### config.mk
export PLATFORM = ihp-sg13g2
export DESIGN_NAME = time_set_controller_flat
export DESIGN_NICKNAME = d
export VERILOG_FILES = /design/src/rtl/clock_pkg.sv /design/src/rtl/time_set_controller_if.sv /design/src/rtl/bcd2_step.sv /design/src/rtl/time_set_controller.sv /design/src/flat_wrapper.sv
export SDC_FILE = /design/constraint.sdc
export NUM_CORES = 1
export LEC_CHECK = 0
export BUFFER_PORTS_ARGS = -buffer_cell sg13g2_buf_2
export CAP_MARGIN = 10
export CORE_MARGIN = 24
export CORE_UTILIZATION = 61
export CTS_CLUSTER_DIAMETER = 50
export DETAILED_ROUTE_END_ITERATION = 6
export PLACE_DENSITY_LB_ADDON = 0.12
export SYNTH_ARGS = -nofsm -noshare
export SYNTH_HDL_FRONTEND = slang
export SYNTH_SLANG_ARGS = --single-unit
### constraint.sdc
create_clock -name clk -period 3.52 [get_ports clk]
set_input_delay 0.176 -clock clk [delete_from_list [all_inputs] [get_ports clk]]
set_output_delay 0.176 -clock clk [all_outputs]
set_load 0.02 [all_outputs]
### src/rtl/clock_pkg.sv
// Shared types and constants for the time/alarm setting sequencer.
// Imported by the controller and by anything that decodes its state.
package clock_pkg;

  typedef enum logic [2:0] {
    NORMAL,
    T_HOUR,
    T_MIN,
    A_HOUR,
    A_MIN
  } state_e;

  localparam int HOUR_MAX = 23;
  localparam int MIN_MAX  = 59;

  // digit_blank masks: tubes 7:6 show hours, 5:4 show minutes
  localparam logic [7:0] HOUR_BLANK = 8'hC0;
  localparam logic [7:0] MIN_BLANK  = 8'h30;

endpackage

### src/rtl/time_set_controller_if.sv
// Button/live-time inputs and edit/alarm/display outputs of the setting controller.
// slave = the controller itself; master = the button, counter and display side.
interface time_set_controller_if;
  logic       tick_1hz;
  logic       tick_2hz;
  logic       btn_mode;
  logic       btn_dec;
  logic       btn_inc;
  logic [3:0] hour_ten;
  logic [3:0] hour_one;
  logic [3:0] minute_ten;
  logic [3:0] minute_one;

  logic       time_load;
  logic [3:0] edit_hour_tens;
  logic [3:0] edit_hour_ones;
  logic [3:0] edit_min_tens;
  logic [3:0] edit_min_ones;
  logic [3:0] alarm_hour_tens;
  logic [3:0] alarm_hour_ones;
  logic [3:0] alarm_min_tens;
  logic [3:0] alarm_min_ones;
  logic       alarm_en;
  logic       show_mode;
  logic       is_setting_time;
  logic       is_setting_alarm;
  logic [7:0] digit_blank;

  modport slave (
    input  tick_1hz, tick_2hz, btn_mode, btn_dec, btn_inc,
           hour_ten, hour_one, minute_ten, minute_one,
    output time_load, edit_hour_tens, edit_hour_ones, edit_min_tens, edit_min_ones,
           alarm_hour_tens, alarm_hour_ones, alarm_min_tens, alarm_min_ones,
           alarm_en, show_mode, is_setting_time, is_setting_alarm, digit_blank
  );

  modport master (
    output tick_1hz, tick_2hz, btn_mode, btn_dec, btn_inc,
           hour_ten, hour_one, minute_ten, minute_one,
    input  time_load, edit_hour_tens, edit_hour_ones, edit_min_tens, edit_min_ones,
           alarm_hour_tens, alarm_hour_ones, alarm_min_tens, alarm_min_ones,
           alarm_en, show_mode, is_setting_time, is_setting_alarm, digit_blank
  );
endinterface

### src/rtl/bcd2_step.sv
// Combinational +/-1 on a two-digit BCD field that wraps between 00 and MAX.
// Digit-wise carry/borrow keeps every result a legal BCD value.
module bcd2_step #(
  parameter int MAX = 59
) (
  input  logic [3:0] tens,
  input  logic [3:0] ones,
  input  logic       up,
  output logic [3:0] tens_n,
  output logic [3:0] ones_n
);
  localparam logic [3:0] MAX_T = 4'(MAX / 10);
  localparam logic [3:0] MAX_O = 4'(MAX % 10);

  // NOTE: every output gets a default first so no path through the ifs infers a latch.
  always_comb begin
    tens_n = tens;
    ones_n = ones;
    if (up) begin
      if (tens == MAX_T && ones == MAX_O) begin
        tens_n = 4'd0;
        ones_n = 4'd0;
      end else if (ones == 4'd9) begin
        tens_n = tens + 4'd1;
        ones_n = 4'd0;
      end else begin
        ones_n = ones + 4'd1;
      end
    end else begin
      if (tens == 4'd0 && ones == 4'd0) begin
        tens_n = MAX_T;
        ones_n = MAX_O;
      end else if (ones == 4'd0) begin
        tens_n = tens - 4'd1;
        ones_n = 4'd9;
      end else begin
        ones_n = ones - 4'd1;
      end
    end
  end
endmodule

### src/rtl/time_set_controller.sv
// Button-driven time/alarm setting sequencer: owns the edit buffer, alarm registers,
// commit strobe to the time counters and blink/mode controls for the scan display.
module time_set_controller
  import clock_pkg::*;
#(
  parameter int TIMEOUT_S   = 10,
  parameter int ALARM_RST_H = 7,
  parameter int ALARM_RST_M = 0
) (
  input  logic                  clk,
  input  logic                  rst_n,
  time_set_controller_if.slave  bus
);
  localparam int TW = $clog2(TIMEOUT_S + 1);
  localparam logic [3:0] AL_HT = 4'(ALARM_RST_H / 10);
  localparam logic [3:0] AL_HO = 4'(ALARM_RST_H % 10);
  localparam logic [3:0] AL_MT = 4'(ALARM_RST_M / 10);
  localparam logic [3:0] AL_MO = 4'(ALARM_RST_M % 10);

  state_e          state_q, state_d;
  logic [TW-1:0]   tcnt_q;
  logic            phase_q, phase_d;
  logic            any_btn, setting, timeout_hit, step_en, step_up, hour_field;
  logic            time_load_q, alarm_en_q, show_mode_q, set_time_q, set_alarm_q;
  logic [7:0]      blank_q;
  logic [3:0]      e_ht, e_ho, e_mt, e_mo;
  logic [3:0]      a_ht, a_ho, a_mt, a_mo;
  logic [3:0]      hr_t_n, hr_o_n, mn_t_n, mn_o_n;

  bcd2_step #(.MAX(HOUR_MAX)) u_hour_step (
    .tens(e_ht), .ones(e_ho), .up(step_up), .tens_n(hr_t_n), .ones_n(hr_o_n)
  );
  bcd2_step #(.MAX(MIN_MAX)) u_min_step (
    .tens(e_mt), .ones(e_mo), .up(step_up), .tens_n(mn_t_n), .ones_n(mn_o_n)
  );

  always_comb begin
    any_btn     = bus.btn_mode | bus.btn_dec | bus.btn_inc;
    setting     = (state_q != NORMAL);
    hour_field  = (state_q == T_HOUR) || (state_q == A_HOUR);
    // A button in the same cycle as the final tick keeps the edit alive.
    timeout_hit = setting && bus.tick_1hz && !any_btn && (tcnt_q == TW'(TIMEOUT_S - 1));
    // The cycle after the time commit is spent loading the alarm into the buffer.
    step_en     = setting && !bus.btn_mode && (bus.btn_dec | bus.btn_inc) && !time_load_q;
    step_up     = !bus.btn_dec;

    state_d = state_q;
    if (bus.btn_mode) begin
      unique case (state_q)
        NORMAL:  state_d = T_HOUR;
        T_HOUR:  state_d = T_MIN;
        T_MIN:   state_d = A_HOUR;
        A_HOUR:  state_d = A_MIN;
        default: state_d = NORMAL;
      endcase
    end else if (timeout_hit) begin
      state_d = NORMAL;
    end

    phase_d = phase_q;
    if (state_d == NORMAL || any_btn) phase_d = 1'b0;
    else if (bus.tick_2hz)            phase_d = ~phase_q;
  end

  // NOTE: sequential state uses non-blocking assignments so every register samples pre-edge values.
  always_ff @(posedge clk) begin
    if (!rst_n) begin
      state_q     <= NORMAL;
      tcnt_q      <= '0;
      phase_q     <= 1'b0;
      time_load_q <= 1'b0;
      {e_ht, e_ho, e_mt, e_mo} <= '0;
      {a_ht, a_ho, a_mt, a_mo} <= {AL_HT, AL_HO, AL_MT, AL_MO};
      alarm_en_q  <= 1'b0;
      show_mode_q <= 1'b0;
      set_time_q  <= 1'b0;
      set_alarm_q <= 1'b0;
      blank_q     <= '0;
    end else begin
      state_q     <= state_d;
      phase_q     <= phase_d;
      time_load_q <= (state_q == T_MIN) && bus.btn_mode;

      if (state_d == NORMAL || any_btn || timeout_hit) tcnt_q <= '0;
      else if (bus.tick_1hz)                           tcnt_q <= tcnt_q + TW'(1);

      if (state_q == NORMAL && bus.btn_mode)
        {e_ht, e_ho, e_mt, e_mo} <= {bus.hour_ten, bus.hour_one, bus.minute_ten, bus.minute_one};
      else if (time_load_q)
        {e_ht, e_ho, e_mt, e_mo} <= {a_ht, a_ho, a_mt, a_mo};
      else if (step_en && hour_field)
        {e_ht, e_ho} <= {hr_t_n, hr_o_n};
      else if (step_en)
        {e_mt, e_mo} <= {mn_t_n, mn_o_n};

      if (state_q == A_MIN && bus.btn_mode)
        {a_ht, a_ho, a_mt, a_mo} <= {e_ht, e_ho, e_mt, e_mo};

      if (state_q == NORMAL && !bus.btn_mode) begin
        if (bus.btn_dec)      show_mode_q <= ~show_mode_q;
        else if (bus.btn_inc) alarm_en_q  <= ~alarm_en_q;
      end

      set_time_q  <= (state_d == T_HOUR) || (state_d == T_MIN);
      set_alarm_q <= (state_d == A_HOUR) || (state_d == A_MIN);
      if (!phase_d || state_d == NORMAL)                 blank_q <= '0;
      else if (state_d == T_HOUR || state_d == A_HOUR)   blank_q <= HOUR_BLANK;
      else                                               blank_q <= MIN_BLANK;
    end
  end

  assign bus.time_load        = time_load_q;
  assign bus.edit_hour_tens   = e_ht;
  assign bus.edit_hour_ones   = e_ho;
  assign bus.edit_min_tens    = e_mt;
  assign bus.edit_min_ones    = e_mo;
  assign bus.alarm_hour_tens  = a_ht;
  assign bus.alarm_hour_ones  = a_ho;
  assign bus.alarm_min_tens   = a_mt;
  assign bus.alarm_min_ones   = a_mo;
  assign bus.alarm_en         = alarm_en_q;
  assign bus.show_mode        = show_mode_q;
  assign bus.is_setting_time  = set_time_q;
  assign bus.is_setting_alarm = set_alarm_q;
  assign bus.digit_blank      = blank_q;
endmodule

### src/flat_wrapper.sv
// flat-port wrapper written by rule: the top's interface ports become plain ports
module time_set_controller_flat import clock_pkg::*;
#(
  parameter int TIMEOUT_S   = 10,
  parameter int ALARM_RST_H = 7,
  parameter int ALARM_RST_M = 0
)
  (clk, rst_n, bus_tick_1hz, bus_tick_2hz, bus_btn_mode, bus_btn_dec, bus_btn_inc, bus_hour_ten, bus_hour_one, bus_minute_ten, bus_minute_one, bus_time_load, bus_edit_hour_tens, bus_edit_hour_ones, bus_edit_min_tens, bus_edit_min_ones, bus_alarm_hour_tens, bus_alarm_hour_ones, bus_alarm_min_tens, bus_alarm_min_ones, bus_alarm_en, bus_show_mode, bus_is_setting_time, bus_is_setting_alarm, bus_digit_blank);
  time_set_controller_if bus_i ();
  input  logic clk;
  input  logic rst_n;
  input wire logic [$bits(bus_i.tick_1hz)-1:0] bus_tick_1hz;
  input wire logic [$bits(bus_i.tick_2hz)-1:0] bus_tick_2hz;
  input wire logic [$bits(bus_i.btn_mode)-1:0] bus_btn_mode;
  input wire logic [$bits(bus_i.btn_dec)-1:0] bus_btn_dec;
  input wire logic [$bits(bus_i.btn_inc)-1:0] bus_btn_inc;
  input wire logic [$bits(bus_i.hour_ten)-1:0] bus_hour_ten;
  input wire logic [$bits(bus_i.hour_one)-1:0] bus_hour_one;
  input wire logic [$bits(bus_i.minute_ten)-1:0] bus_minute_ten;
  input wire logic [$bits(bus_i.minute_one)-1:0] bus_minute_one;
  output wire logic [$bits(bus_i.time_load)-1:0] bus_time_load;
  output wire logic [$bits(bus_i.edit_hour_tens)-1:0] bus_edit_hour_tens;
  output wire logic [$bits(bus_i.edit_hour_ones)-1:0] bus_edit_hour_ones;
  output wire logic [$bits(bus_i.edit_min_tens)-1:0] bus_edit_min_tens;
  output wire logic [$bits(bus_i.edit_min_ones)-1:0] bus_edit_min_ones;
  output wire logic [$bits(bus_i.alarm_hour_tens)-1:0] bus_alarm_hour_tens;
  output wire logic [$bits(bus_i.alarm_hour_ones)-1:0] bus_alarm_hour_ones;
  output wire logic [$bits(bus_i.alarm_min_tens)-1:0] bus_alarm_min_tens;
  output wire logic [$bits(bus_i.alarm_min_ones)-1:0] bus_alarm_min_ones;
  output wire logic [$bits(bus_i.alarm_en)-1:0] bus_alarm_en;
  output wire logic [$bits(bus_i.show_mode)-1:0] bus_show_mode;
  output wire logic [$bits(bus_i.is_setting_time)-1:0] bus_is_setting_time;
  output wire logic [$bits(bus_i.is_setting_alarm)-1:0] bus_is_setting_alarm;
  output wire logic [$bits(bus_i.digit_blank)-1:0] bus_digit_blank;
  assign bus_i.tick_1hz = bus_tick_1hz;
  assign bus_i.tick_2hz = bus_tick_2hz;
  assign bus_i.btn_mode = bus_btn_mode;
  assign bus_i.btn_dec = bus_btn_dec;
  assign bus_i.btn_inc = bus_btn_inc;
  assign bus_i.hour_ten = bus_hour_ten;
  assign bus_i.hour_one = bus_hour_one;
  assign bus_i.minute_ten = bus_minute_ten;
  assign bus_i.minute_one = bus_minute_one;
  assign bus_time_load = bus_i.time_load;
  assign bus_edit_hour_tens = bus_i.edit_hour_tens;
  assign bus_edit_hour_ones = bus_i.edit_hour_ones;
  assign bus_edit_min_tens = bus_i.edit_min_tens;
  assign bus_edit_min_ones = bus_i.edit_min_ones;
  assign bus_alarm_hour_tens = bus_i.alarm_hour_tens;
  assign bus_alarm_hour_ones = bus_i.alarm_hour_ones;
  assign bus_alarm_min_tens = bus_i.alarm_min_tens;
  assign bus_alarm_min_ones = bus_i.alarm_min_ones;
  assign bus_alarm_en = bus_i.alarm_en;
  assign bus_show_mode = bus_i.show_mode;
  assign bus_is_setting_time = bus_i.is_setting_time;
  assign bus_is_setting_alarm = bus_i.is_setting_alarm;
  assign bus_digit_blank = bus_i.digit_blank;
  time_set_controller #(.TIMEOUT_S(TIMEOUT_S), .ALARM_RST_H(ALARM_RST_H), .ALARM_RST_M(ALARM_RST_M)) u_core (.clk(clk), .rst_n(rst_n), .bus(bus_i));
endmodule
# ---- Word level (Yosys, flattened, before mapping)
# Index checks and enable logic that the tools add are counted.
dict set report word_totals {
  in_bits 23
  output_inout_bits 45
  word_cells 135
  ff_bits 53
}
dict set report op_classes {
  bitwise 8
  reduce_logical 44
  n_eq_ne 17
  mux 40
  add_sub_neg 9
}
# op count
set ops {}
lappend ops {{$mux W4} 34}
lappend ops {{$add A4 B1 Y4 const B} 5}
lappend ops {{$logic_not A4 Y1} 4}
lappend ops {{$sub A4 B1 Y4 const B} 4}
lappend ops {{$logic_and A1 B1 Y1} 15}
lappend ops {{$eq A3 B2 Y1 const B} 4}
lappend ops {{$eq A4 B4 Y1 const B} 3}
lappend ops {{$pmux W3 S4} 1}
lappend ops {{$ne A5 B1 Y1 const B} 2}
lappend ops {{$reduce_bool A5 Y1} 2}
lappend ops {{$reduce_bool A3 Y1} 3}
lappend ops {{$eq A4 B2 Y1 const B} 2}
lappend ops {{$mux W8} 1}
lappend ops {{$logic_or A1 B1 Y1} 7}
lappend ops {{$eq A3 B1 Y1 const B} 2}
lappend ops {{$eq A3 B3 Y1 const B} 2}
lappend ops {{$logic_not A3 Y1} 2}
lappend ops {{$mux W3} 2}
lappend ops {{$reduce_and A3 Y1} 2}
lappend ops {{$not A1 Y1} 5}
lappend ops {{$eq A4 B3 Y1 const B} 1}
lappend ops {{$logic_not A1 Y1} 4}
lappend ops {{$reduce_and A2 Y1} 2}
lappend ops {{$reduce_and A4 Y1} 1}
lappend ops {{4 further kinds} 8}

# ---- Depth between registers and ports, before layout
# Gate-level depths: netlist of run 1.
dict set report depth {
  depth_word 13
  mapped_depth 9
  ltp_nobuf 6
}

# ---- Hierarchy
# Synthesis of run 1 repeated with hierarchy kept, for this count alone.
dict set report unflattened {
  hier_cells 379
  area_unflattened_um2 6041.7
}
# module area_each_um2 cells_per_inst instances
set modules_own_cells {}
lappend modules_own_cells {time_set_controller 4708.3 256 1}
lappend modules_own_cells {{bcd2_step (u_core.u_hour_step)} 722.0 67 1}
lappend modules_own_cells {{bcd2_step (u_core.u_min_step)} 611.3 56 1}

# ---- Least setup slack after synthesis of run 1
# No wires, ideal clock.
dict set report synth_path {
  path_type {reg-to-reg}
  startpoint {register u_core.e_ht[0], in the netlist u_core.bus.edit_hour_tens[0]}
  endpoint {register u_core.e_ht[0], in the netlist u_core.bus.edit_hour_tens[0]}
  synth_period_minus_slack_ns 1.322
  setup_time_ns 0.126
  path_buffers 1
  setup_slack_ns 2.198
  t_arrival_ns 1.197
  path_stages_with_launch 8
  path_cell_list {dfrbpq_1 -> buf_16 -> nor4_2 -> nand4_1 -> a221oi_1 -> nor2_2 -> a221oi_1 -> o21ai_1}
}
dict set report synth_between {
  elab_chain_cells 7
  elab_cells_between_ends 17
  classes_between {add/sub (2); eq/ne (2); mux (8); reduce/logical (5)}
}
# element line_no
set synth_rtl {}
lappend synth_rtl {{from (decl)} time_set_controller.sv:26} ;# logic [3:0] e_ht, e_ho, e_mt, e_mo;
lappend synth_rtl {{from (signal assigned)} time_set_controller.sv:88} ;# {e_ht, e_ho, e_mt, e_mo} <= {bus.hour_ten, bus.hour_one, bus.minute_ten, bus.minute_one};
lappend synth_rtl {{from (signal assigned)} time_set_controller.sv:90} ;# {e_ht, e_ho, e_mt, e_mo} <= {a_ht, a_ho, a_mt, a_mo};
lappend synth_rtl {{from (signal assigned)} time_set_controller.sv:92} ;# {e_ht, e_ho} <= {hr_t_n, hr_o_n};
lappend synth_rtl {{$add A4 B1 Y4, or another cell as far along} bcd2_step.sv:24} ;# tens_n = tens + 4'd1;
lappend synth_rtl {{$mux W4, or another cell as far along} bcd2_step.sv:23} ;# end else if (ones == 4'd9) begin
lappend synth_rtl {{$mux W4, on equally long branches} {bcd2_step.sv:20, bcd2_step.sv:30}}
lappend synth_rtl {{$mux W4} bcd2_step.sv:19} ;# if (up) begin
lappend synth_rtl {{$mux W4} time_set_controller.sv:91} ;# else if (step_en && hour_field)
lappend synth_rtl {{$mux W4} time_set_controller.sv:89} ;# else if (time_load_q)
lappend synth_rtl {{$mux W4} time_set_controller.sv:87} ;# if (state_q == NORMAL && bus.btn_mode)
# Parallel ways exist; a longest one is shown, timed or not. The select of a mux whose other input is x is not followed.
# A chain may end at the register's enable or synchronous reset.

# ---- Final worst setup path of run 1
dict set report layout_path {
  startpoint {register u_core.state_q[2]}
  endpoint {register u_core.a_mt[3], in the netlist u_core.bus.alarm_min_tens[3]}
}
dict set report layout_between {
  elab_chain_cells 2
}
# element line_no
set layout_rtl {}
lappend layout_rtl {{from (decl)} time_set_controller.sv:20} ;# state_e state_q, state_d;
lappend layout_rtl {{from (signal assigned)} time_set_controller.sv:80} ;# state_q <= state_d;
lappend layout_rtl {{$eq A3 B3 Y1} time_set_controller.sv:96} ;# if (state_q == A_MIN && bus.btn_mode)
lappend layout_rtl {{$logic_and A1 B1 Y1} time_set_controller.sv:96}
lappend layout_rtl {{to (signal assigned)} time_set_controller.sv:73} ;# {a_ht, a_ho, a_mt, a_mo} <= {AL_HT, AL_HO, AL_MT, AL_MO};
lappend layout_rtl {{to (signal assigned)} time_set_controller.sv:97} ;# {a_ht, a_ho, a_mt, a_mo} <= {e_ht, e_ho, e_mt, e_mo};
lappend layout_rtl {{to (decl)} time_set_controller.sv:27} ;# logic [3:0] a_ht, a_ho, a_mt, a_mo;
# Every way passes these cells.

==> results of run 1 <==
per-layer routing:
metal / vias up / track usage / share of wire
Metal5: - / 0 / 0.00040
Metal4: 2 / 0.000859 / 0.051
Metal3: 125 / 0.115 / 0.41
Metal2: 1430 / 0.221 / 0.54
Metal1: 1650 / - / -
cells in the final DEF (no fill, tap or decap), types with 3 or more instances in the layout:
cell type  instances
nand3b_1           6
mux2_1            10
tiehi             47
nor2b_1           18
nor4_1            10
and3_1             4
nand3_1           22
a22oi_1           12
nor2_1            40
xor2_1             5
a221oi_1          12
nor3_1             9
o21ai_1           34
inv_1             18
dfrbpq_1          47
buf_4              9
a21o_1             5
or2_1              3
and2_1            21
tielo              4
nand4_1            6
buf_1             35
buf_2             63
xnor2_1            6
nand2b_1          21
nand2_1           29
a21oi_1           32
power groups by stage:
stage	logic (mW)	registers (mW)	clock network, mW
floorplan	0.142	0.778	0
global placement	0.198	0.770	0
detailed placement	0.201	0.771	0
CTS	0.202	0.762	0.218
global route	0.227	0.763	0.240
finish	0.204	0.762	0.211
cells by family (layout without fill, tap and decap cells):
kind of cell           Yosys count  in the layout
buffers and inverters           53            125
other                            2             51
multiplexers                    11             11
flip-flops                      47             47
XOR/XNOR                        11             11
AND/OR/NAND/NOR                193            193
AO/OA/AOI/OAI                   95             95
registers in the layout, indices dropped and copies added, names as in the netlist:
name                         cells
u_core.bus.digit_blank           2
u_core.tcnt_q                    4
u_core.bus.show_mode             1
u_core.bus.edit_hour_tens        4
u_core.bus.edit_hour_ones        4
u_core.bus.time_load             1
u_core.phase_q                   1
u_core.bus.is_setting_time       1
u_core.bus.edit_min_ones         4
u_core.bus.alarm_min_tens        4
u_core.bus.is_setting_alarm      1
u_core.bus.alarm_hour_ones       4
u_core.bus.alarm_en              1
u_core.bus.alarm_min_ones        4
u_core.state_q                   3
u_core.bus.alarm_hour_tens       4
u_core.bus.edit_min_tens         4
Yosys cell counts, types with 3 or more instances:
master,number
xnor2_1,6
nand2_1,29
o21ai_1,34
and3_1,4
buf_1,24
a221oi_1,12
and2_1,21
inv_1,17
nor3_1,9
nand3_1,22
buf_2,6
nand3b_1,6
nor2_1,40
xor2_1,5
nand4_1,6
nor2b_1,18
nand2b_1,21
or2_1,3
nor4_1,10
a21o_1,5
a21oi_1,32
mux2_1,10
a22oi_1,12
buf_4,4
dfrbpq_1,47
worst register-to-register path: stages, from the launching register on:
cell	delay, ns
dfrbpq_1	0.26
inv_1	0.13
nor2_1	0.22
nand2_1	0.24
buf_1	0.19
buf_1	0.20
mux2_1	0.18
and2_1	0.09
worst max path at each step:
stage	from	endpoint	slack (ns)	cells after the start
4_1_cts	u_core.state_q[2]	u_core.bus.alarm_min_tens[3]	1.92	7
3_5_place_dp	u_core.state_q[2]	u_core.bus.alarm_min_tens[3]	1.94	7
2_1_floorplan	u_core.bus.edit_hour_tens[0]	u_core.bus.edit_hour_tens[0]	2.20	7
6_report	u_core.state_q[2]	u_core.bus.alarm_min_tens[3]	1.88	7
3_3_place_gp	u_core.state_q[2]	u_core.bus.alarm_hour_tens[0]	2.02	7
5_1_grt	u_core.state_q[2]	u_core.bus.alarm_min_tens[3]	1.82	7
through the flow:
step	power (mW)	worst slack [ns]	cell area [um^2]	hold slack, ns	utilization
after floorplan	0.920	2.20	6150	0.275	-
after global placement	0.968	2.02	6630	0.309	0.720
after detailed placement	0.972	1.94	6630	0.324	0.720
after CTS	1.18	1.92	6770	0.0884	0.735
after global routing	1.23	1.82	6770	0.0761	0.735
final	1.18	1.88	6770	0.102	0.735
cell type report:
| type | count | area share |
|---|---|---|
| Tie cell | 51 | 0.0547 |
| Multi-Input combinational cell | 310 | 0.449 |
| Clock inverter | 1 | 0.000804 |
| Inverter | 17 | 0.0137 |
| Timing Repair Buffer | 98 | 0.122 |
| Sequential cell | 47 | 0.340 |
| Clock buffer | 9 | 0.0193 |
==> summary.md, run 1 <==
| Metric | Value |
|---|---|
| Final Skew | `about 0.0035 ns` |
| Worst setup EP type | `flip-flop` |
| I/O pins | `just under 70` |
| Share of power burned in the clock network | `0.179` |
| Post-synthesis simple-gate area fraction | `0.295` |
| Routability Congestion | `0.517` |
| Clock tree sinks | `47` |
| Worst Path Required | `~3.6 ns` |
| Final TNS setup | `0 ns` |
| Max stage delay on crit path | `between 0.2 and 0.3 ns` |
| Max-cap violations | `0` |
| Final Max Slew Viols | `0` |
| CTS buffer count | `9` |
| Vias in the first global route | `approximately 3000` |
| Critical path arrival | `~1.8 ns` |
| Synthesized area per cell | `about 14 um^2` |
| Largest area contributor in the netlist | `dfrbpq_1` |
| Initial antenna violation count | `0` |
| Peak supply drop | `between 1.5 and 2 mV` |
| Share of the synthesized area in the top cell type | `0.397` |
| Mapped Area | `0.00580 mm^2` |
| R2R Setup Slk | `around 1.9 ns` |
| DRT iter0 DRCs | `~320` |
| Post-synthesis mux area share | `0.0347` |
| Metal2 Wirelength | `~6.8 mm` |
| Total GRT Usage | `0.0809` |
| Tightest Pin Transition | `0.328 ns` |
| Initial core utilization | `0.630` |
| Input/output buffers | `63` |
| Post-synthesis sequential area ratio | `0.397` |
| Pwr Density | `around 170 mW/mm^2` |
| CP max FO | `8` |
| # DRC | `0` |
| Clock slew at reported path FFs | `around 0.050 ns` |
| WL per Instance | `approximately 24 um` |
| Cells along the critical path | `inv_1, nor2_1, nand2_1, buf_1, buf_1, mux2_1, and2_1` |
| Die area | `between 0.02 and 0.025 mm^2` |
| P_leak | `181 nW` |
| Highest Clock Rate | `around 600 MHz` |
| Int Power | `about 0.9 mW` |
| Post-CTS Resized | `0` |
| Hold Crit Endpoint | `u_core.bus.edit_min_ones[2]` |
| Status | `finished, final reports clean` |
| Final hold vios | `0` |
| Crit path max-delay family | `simple AND/OR/NAND/NOR gates` |
| Worst path slowest cell | `dfrbpq_1` |
| Area growth syn-to-layout | `16.7%` |
| Synthesized instance count | `~400` |
| Core area | `0.00921 mm^2` |
| Chip height | `between 100 and 150 um` |
| Placement row count | `25` |
| Hold Buf Count CTS | `0` |
| CP Class | `flip-flop to flip-flop` |
| CTS Buffer Depth | `2` |
| WP buf/inv | `3` |
| Setup bufs post-CTS | `0` |
| CTS tree | `done` |
| Synth cell types | `34` |
| Logic pwr share | `0.173` |
| Final WL | `approximately 13 mm` |
| Ys Warns | `1` |
| Die W | `145 um` |
| Final setup vio count | `0` |
| Worst-skew pair later-pin latency | `about 0.23 ns` |
| Final Non-Filler Cells | `~530` |
| Largest family of logic cells by synthesized area | `simple AND/OR/NAND/NOR gates` |
| Compound-gate portion of the synthesized area | `0.167` |
| Hold Path Class | `input pin to flip-flop` |
| Vias per Instance | `between 6 and 7` |
| GRT Residual Overflow | `0` |
| Metal4 wire length | `between 600 and 700 um` |
| Period utilization | `0.465` |
| Layout net count | `557` |
| Area of the multi-input gates | `~0.0030 mm^2` |
| Initial DRT Pass Iterations | `4` |
| Filler instances | `around 450` |
| R2R depth | `7` |
| RSZ-0062 raised after global routing | `false` |
| Clock Root Buffer | `buf_4` |
| Area contributors post-synth | `dfrbpq_1, o21ai_1, a21oi_1, nor2_1, nand2_1` |
| Fraction of layout cells with a size suffix above 1 | `0.143` |
| Hold path start | `bus_minute_one[2]` |
| Startpoint Class | `flip-flop` |
| Slew HR | `0.869` |
| Metal3 wire len | `slightly above 5 mm` |
| Switch Pwr | `approximately 0.26 mW` |
| Synth Register Bits | `47` |
| Max-fanout violation count | `0` |
| Worst r2r src | `u_core.state_q[2]` |
| R2R Path End | `u_core.bus.alarm_min_tens[3]` |
| First-pass GRT wire length | `roughly 20 mm` |
| Placed cells | `between 500 and 600` |
| Post-DRT Antenna Nets | `0` |
| Sw Ratio | `0.220` |
| Largest net degree at the start of global routing | `9` |
| Routed vias | `roughly 3200` |
| Final HPWL DP | `~10 mm` |
| Worst hold path depth | `3` |
| Final Critical Period | `between 1.5 and 2 ns` |
| Register area | `about 0.0023 mm^2` |
| Ys flop type | `dfrbpq_1` |
| XOR/XNOR Fraction of Synth Area | `0.0275` |
| Sequential power share | `0.647` |
| N_taps | `0` |
| H-Tree Level Count | `3` |
| Cell mode on critical path | `buf_1` |
| Diodes inserted | `0` |
(Power assumes the default switching activity.)
==> inputs of run 2 (changes only) <==
--- a/config.mk
+++ b/config.mk
@@ -8,7 +8,7 @@
 export BUFFER_PORTS_ARGS = -buffer_cell sg13g2_buf_2
 export CAP_MARGIN = 10
 export CORE_MARGIN = 24
-export CORE_UTILIZATION = 61
+export CORE_UTILIZATION = 57
 export CTS_CLUSTER_DIAMETER = 50
 export DETAILED_ROUTE_END_ITERATION = 6
 export PLACE_DENSITY_LB_ADDON = 0.12
==> constraint.sdc (replaced) <==
create_clock -name clk -period 1.6 [get_ports clk]
set_input_delay 0.08 -clock clk [delete_from_list [all_inputs] [get_ports clk]]
set_output_delay 0.08 -clock clk [all_outputs]
set_load 0.02 [all_outputs]
==> summary.md, run 2 (synthesis gave the netlist of run 1 again) <==
| Metric | Value |
|---|---|
| Die area | `0.0222 mm^2 (was 0.0212 mm^2)` |
| Clock slew at reported path FFs | `0.05 ns (about the same)` |
| Vias in the first global route | `3195 (was 3073)` |
| Initial DRT Pass Iterations | `5 (was 4)` |
| R2R Path End | `u_core.bus.alarm_min_tens[1] (was u_core.bus.alarm_min_tens[3])` |
| Post-DRT Antenna Nets | `0 (unchanged)` |
| Final TNS setup | `0 ns (unchanged)` |
| Initial core utilization | `0.585 (was 0.630)` |
| Routed vias | `3313 (was 3207)` |
| Final setup vio count | `0 (unchanged)` |
| CTS tree | `done (unchanged)` |
| CP Class | `flip-flop to flip-flop (unchanged)` |
| Critical path arrival | `1.55 ns (was 1.76 ns)` |
| Startpoint Class | `flip-flop (unchanged)` |
| Placed cell area | `0.00669 mm^2 (was 0.00663 mm^2)` |
| Layout net count | `567 (was 557)` |
| Max-fanout violation count | `0 (unchanged)` |
| Final HPWL DP | `10.3 mm (was 10.2 mm)` |
| Metal2 Wirelength | `7.07 mm (was 6.84 mm)` |
| RSZ-0062 raised after global routing | `false (unchanged)` |
| Routability Congestion | `0.544 (was 0.517)` |
| Diodes inserted | `0 (unchanged)` |
| N_taps | `0 (unchanged)` |
| Final Critical Period | `1.43 ns (was 1.64 ns)` |
| Clock tree sinks | `47 (unchanged)` |
| # DRC | `0 (unchanged)` |
| Initial antenna violation count | `0 (unchanged)` |
| Critical Path Stages | `6 (was 7)` |
| Tightest Pin Transition | `0.339 ns (was 0.328 ns)` |
| H-Tree Level Count | `3 (unchanged)` |
| Input/output buffers | `63 (unchanged)` |
| Cells along the critical path | `inv_1, nor2_1, nand2_1, buf_1, mux2_1, and2_1 (was inv_1, nor2_1, nand2_1, buf_1, buf_1, mux2_1, and2_1)` |
| DRT iter0 DRCs | `327 (was 322)` |
| Worst setup EP type | `flip-flop (unchanged)` |
| CTS Buffer Depth | `2 (unchanged)` |
| I/O pins | `68 (unchanged)` |
| WL per Instance | `24.2 um (was 23.7 um)` |
| Worst r2r src | `u_core.state_q[2] (unchanged)` |
| Most frequent cells in the layout | `buf_2, dfrbpq_1, tiehi, nor2_1, buf_1 (unchanged)` |
| Metal4 wire length | `575 um (was 640 um)` |
| Max-cap violations | `0 (unchanged)` |
| Peak supply drop | `5.25 mV (was 1.54 mV)` |
| Final hold vios | `0 (unchanged)` |
| Pwr Density | `380 mW/mm^2 (was 174 mW/mm^2)` |
| Most common cell after layout, fill and taps aside | `buf_2 (unchanged)` |
| Status | `finished, final reports clean (unchanged)` |
| Worst-skew pair later-pin latency | `0.23 ns (about the same)` |
| Worst Path Required | `1.71 ns (was 3.64 ns)` |
| Vias per Instance | `6.10 (was 6.02)` |
| Placement row count | `26 (was 25)` |
| Finished Cell Area | `0.00687 mm^2 (was 0.00677 mm^2)` |
| Period utilization | `0.897 (was 0.465)` |
| Chip height | `149 um (was 145 um)` |
| WP buf/inv | `2 (was 3)` |
| First-pass GRT wire length | `20.7 mm (was 19.8 mm)` |
| Max stage delay on crit path | `0.25 ns (was 0.26 ns)` |
| GRT Residual Overflow | `0 (unchanged)` |
| Final Skew | `0.00899 ns (was 0.00347 ns)` |
| Filler instances | `515 (was 452)` |
| Worst path slowest cell | `dfrbpq_1 (unchanged)` |
| Die W | `149 um (was 145 um)` |
| CTS buffer count | `9 (unchanged)` |
| Slew HR | `0.865 (was 0.869)` |
| Crit path max-delay family | `simple AND/OR/NAND/NOR gates (unchanged)` |
| Highest Clock Rate | `697 MHz (was 611 MHz)` |
| Largest net degree at the start of global routing | `9 (unchanged)` |
| P_leak | `217 nW (was 181 nW)` |
| Total GRT Usage | `0.0830 (was 0.0809)` |
| Area growth syn-to-layout | `18.6% (was 16.7%)` |
| Fraction of layout cells with a size suffix above 1 | `0.145 (was 0.143)` |
| CP max FO | `8 (unchanged)` |
| R2R depth | `6 (was 7)` |
| R2R Setup Slk | `0.17 ns (was 1.88 ns)` |
| Post-CTS Resized | `0 (unchanged)` |
| Final WL | `13.1 mm (was 12.6 mm)` |
| CP Capture Point | `u_core.bus.alarm_min_tens[1] (was u_core.bus.alarm_min_tens[3])` |
| Metal3 wire len | `5.45 mm (was 5.16 mm)` |
| CP Launch Point | `u_core.state_q[2] (unchanged)` |
| Final Max Slew Viols | `0 (unchanged)` |
| Core area | `0.00991 mm^2 (was 0.00921 mm^2)` |
| Hold Path Class | `input pin to flip-flop (unchanged)` |
| Clock Root Buffer | `buf_4 (unchanged)` |
==> run 2: cell count changes in the layout (fill, tap and decap cells not counted), sizes merged <==
| cell | before | now |
|---|---|---|
| buf | 107 | 114 |
| dlygate4sd3 | 0 | 3 |
==> run 2: repair_timing <==
item	CTS	global route
hold endpoints to repair	2	1
hold buffers	2	1
setup buffers	0	0
==> run 2: report_power, final <==
part           switching [mW]  internal (mW)
clock network           0.263          0.209
logic                   0.276          0.184
registers              0.0428           1.64
total                   0.582           2.03
==> run 2: metrics by stage <==
step | worst slack [ns] | hold WS, ns | utilization | total power [mW] | instances
after global placement | 0.290 | 0.252 | 0.675 | 2.13 | 530
after floorplan | 0.278 | 0.179 | - | 2.02 | 461
after detailed placement | 0.218 | 0.249 | 0.675 | 2.14 | 530
after global routing | 0.0449 | 0.00849 | 0.694 | 2.72 | 543
final | 0.166 | 0.0271 | 0.694 | 2.61 | 543
after CTS | 0.196 | 0.0129 | 0.692 | 2.61 | 542
==> run 2: layout make-up <==
cell class	count	area (um^2)	share of cell area
multi-input combinational	310	3040	0.442
sequential	47	2300	0.335
timing repair buffer	108	931	0.135
tie	51	370	0.0539
clock buffer	9	131	0.0190
inverter	17	92.5	0.0135
clock inverter	1	5.44	0.000792
==> run 2: worst min-delay path by stage <==
stage	from	to	depth (start not counted)
finish	bus_minute_one[0]	u_core.bus.edit_min_ones[0]	3
global route	bus_minute_one[0]	u_core.bus.edit_min_ones[0]	3
CTS	bus_hour_one[3]	u_core.bus.edit_hour_ones[3]	3
detailed placement	bus_minute_one[1]	u_core.bus.edit_min_ones[1]	3
global placement	bus_minute_one[1]	u_core.bus.edit_min_ones[1]	3
floorplan	bus_minute_one[1]	u_core.bus.edit_min_ones[1]	2
==> run 2: worst reg2reg max path, stage by stage (launching register included) <==
cell and delay [ns]:
dfrbpq_1 0.25, inv_1 0.13, nor2_1 0.25, nand2_1 0.19, buf_1 0.22, mux2_1 0.19
and2_1 0.09
==> run 2: per-layer routing <==
layer   part of all wire  track usage
Metal2              0.54        0.221
Metal3              0.42        0.121
Metal4             0.044      0.00189
Metal5            0.0017            0
==> inputs of run 3 (changes only) <==
--- a/config.mk
+++ b/config.mk
@@ -5,13 +5,14 @@
 export SDC_FILE = /design/constraint.sdc
 export NUM_CORES = 1
 export LEC_CHECK = 0
-export BUFFER_PORTS_ARGS = -buffer_cell sg13g2_buf_2
 export CAP_MARGIN = 10
 export CORE_MARGIN = 24
-export CORE_UTILIZATION = 57
+export CORE_UTILIZATION = 64
 export CTS_CLUSTER_DIAMETER = 50
 export DETAILED_ROUTE_END_ITERATION = 6
+export DONT_BUFFER_PORTS = 1
 export PLACE_DENSITY_LB_ADDON = 0.12
+export SETUP_SLACK_MARGIN = 0.5
 export SYNTH_ARGS = -nofsm -noshare
 export SYNTH_HDL_FRONTEND = slang
 export SYNTH_SLANG_ARGS = --single-unit
==> summary.md, run 3 (synthesis gave the netlist of run 1 again) <==
| Metric | Value |
|---|---|
| Period utilization | `0.813 (was 0.897)` |
| Failing checks | `negative hold slack` |
| Most common cell after layout, fill and taps aside | `buf_1 (was buf_2)` |
| Max-cap violations | `0 (unchanged)` |
| Worst r2r src | `u_core.bus.edit_hour_ones[3] (was u_core.state_q[2])` |
| Die W | `143 um (was 149 um)` |
| Layout net count | `551 (was 567)` |
| Clock tree sinks | `47 (unchanged)` |
| Final Max Slew Viols | `0 (unchanged)` |
| Die area | `0.0205 mm^2 (was 0.0222 mm^2)` |
| DRT iter0 DRCs | `440 (was 327)` |
| Worst-skew pair later-pin latency | `0.24 ns (was 0.23 ns)` |
| CP max FO | `8 (unchanged)` |
| Vias per Instance | `6.43 (was 6.10)` |
| Fraction of layout cells with a size suffix above 1 | `0.156 (was 0.145)` |
| RSZ-0062 raised after global routing | `true (was false)` |
| Chip height | `143 um (was 149 um)` |
| Final hold vios | `18 (was 0)` |
| CP Class | `flip-flop to flip-flop (unchanged)` |
| Routed vias | `3429 (was 3313)` |
| Final Skew | `0.00878 ns (was 0.00899 ns)` |
| Final Critical Period | `1.30 ns (was 1.43 ns)` |
| Post-DRT Antenna Nets | `0 (unchanged)` |
| I/O pins | `68 (unchanged)` |
| WL per Instance | `27.2 um (was 24.2 um)` |
| Cells along the critical path | `nor4_2, nand4_1, a221oi_1, buf_1, o21ai_1, and2_1, o21ai_1 (was inv_1, nor2_1, nand2_1, buf_1, mux2_1, and2_1)` |
| Input/output buffers | `0 (was 63)` |
| Initial antenna violation count | `0 (unchanged)` |
| Cell mode on critical path | `o21ai_1` |
| Clock Root Buffer | `buf_4 (unchanged)` |
| Area of the multi-input gates | `0.00322 mm^2 (was 0.00304 mm^2)` |
| Core area | `0.00862 mm^2 (was 0.00991 mm^2)` |
| Final setup vio count | `0 (unchanged)` |
| Startpoint Class | `flip-flop (unchanged)` |
| Status | `complete, but fails checks (was finished, final reports clean)` |
| Worst path slowest cell | `dfrbpq_2 (was dfrbpq_1)` |
| WP buf/inv | `1 (was 2)` |
| Highest Clock Rate | `769 MHz (was 697 MHz)` |
| Final HPWL DP | `9.94 mm (was 10.3 mm)` |
| Final WL | `14.5 mm (was 13.1 mm)` |
| Register area | `0.00232 mm^2 (was 0.00230 mm^2)` |
| Max stage delay on crit path | `0.26 ns (was 0.25 ns)` |
| Area growth syn-to-layout | `23.0% (was 18.6%)` |
| Pwr Density | `379 mW/mm^2 (was 380 mW/mm^2)` |
| GRT Residual Overflow | `0 (unchanged)` |
| Total GRT Usage | `0.0926 (was 0.0830)` |
| # DRC | `0 (unchanged)` |
| Critical path arrival | `1.41 ns (was 1.55 ns)` |
| Diodes inserted | `0 (unchanged)` |
| Most frequent cells in the layout | `buf_1, tiehi, dfrbpq_1, nor2_1, o21ai_1 (was buf_2, dfrbpq_1, tiehi, nor2_1, buf_1)` |
| CTS buffer count | `9 (unchanged)` |
| H-Tree Level Count | `3 (unchanged)` |
| First-pass GRT wire length | `21.2 mm (was 20.7 mm)` |
| Crit path max-delay family | `simple AND/OR/NAND/NOR gates (unchanged)` |
| Peak supply drop | `4.70 mV (was 5.25 mV)` |
| Hold Path Class | `input pin to flip-flop (unchanged)` |
| Total Power | `2.70 mW (was 2.61 mW)` |
| Placement row count | `24 (was 26)` |
| Worst setup EP type | `flip-flop (unchanged)` |
| Initial DRT Pass Iterations | `5 (unchanged)` |
| Hold WS | `-0.0875 ns (was 0.0271 ns)` |
| Largest net degree at the start of global routing | `34 (was 9)` |
| Hold path start | `rst_n (was bus_minute_one[0])` |
| CTS tree | `done (unchanged)` |
| Tightest Pin Transition | `0.257 ns (was 0.339 ns)` |
| Worst Path Required | `1.71 ns (about the same)` |
| Vias in the first global route | `3110 (was 3195)` |
| CP Launch Point | `u_core.bus.edit_hour_ones[3] (was u_core.state_q[2])` |
| Filler instances | `333 (was 515)` |
| P_leak | `140 nW (was 217 nW)` |
| Max-fanout violation count | `0 (unchanged)` |
| Routability Congestion | `0.498 (was 0.544)` |
| CTS Buffer Depth | `2 (unchanged)` |
| Initial core utilization | `0.672 (was 0.585)` |
| Slew HR | `0.897 (was 0.865)` |
| N_taps | `0 (unchanged)` |
| Final TNS setup | `0 ns (unchanged)` |
| Clock slew at reported path FFs | `0.05 ns (about the same)` |
==> run 3: through the flow <==
step | utilization | area (um^2) | hold WS, ns | instances | setup slack (ns)
final | 0.827 | 7130 | -0.0875 | 533 | 0.299
after global routing | 0.827 | 7130 | -0.0938 | 533 | 0.231
after CTS | 0.781 | 6740 | -0.0871 | 507 | 0.345
after detailed placement | 0.703 | 6060 | 0.168 | 458 | 0.203
after global placement | 0.703 | 6060 | 0.171 | 458 | 0.287
after floorplan | - | 6170 | 0.179 | 461 | 0.373
==> run 3: final cells by class <==
cell class,instances,share of cell area
timing repair buffer,92,0.133
multi-input combinational,310,0.451
clock buffer,15,0.0244
inverter,17,0.0137
clock inverter,1,0.000763
sequential,47,0.325
tie,51,0.0519
==> run 3: worst reg2reg max path, stage by stage (launching register included) <==
cell      delay, ns
dfrbpq_2       0.26
nor4_2         0.17
nand4_1        0.18
a221oi_1       0.24
buf_1          0.12
o21ai_1        0.04
and2_1         0.09
o21ai_1        0.08
==> run 3: path summary, 6_finish.rpt <==
kind | end | cells past startpoint | slack (ns)
worst min-delay path | u_core.bus.alarm_hour_ones[0] | 1 | -0.09
worst max-delay path | u_core.bus.edit_hour_tens[1] | 7 | 0.30
worst max register to register | u_core.bus.edit_hour_tens[1] | 7 | 0.30
worst min register to register | u_core.tcnt_q[3] | 2 | 0.35
==> run 3: repair_timing <==
| action | 4_1_cts | 5_1_grt |
|---|---|---|
| pin swaps | 14 | 23 |
| hold buffers | 14 | 1 |
| endpoints found under the setup margin | 34 | 33 |
| cloned | 0 | 0 |
| setup buffers | 19 | 25 |
| hold endpoints to repair | 31 | 19 |
| resized for setup | 34 | 38 |
==> run 3: layer usage <==
metal | vias up | track usage | wire [um] | part of all wire
Metal2 | 1593 | 0.245 | 7490 | 0.52
Metal4 | 4 | 0.00275 | 999 | 0.069
Metal5 | - | 0 | 34 | 0.0023
Metal3 | 189 | 0.136 | 5980 | 0.41
Metal1 | 1643 | - | - | -
==> run 3: power by group <==
part	total, mW	switching [mW]	internal [mW]
clock	0.533	0.282	0.251
combinational	0.460	0.258	0.202
sequential	1.71	0.0689	1.64
total	2.70	0.608	2.09
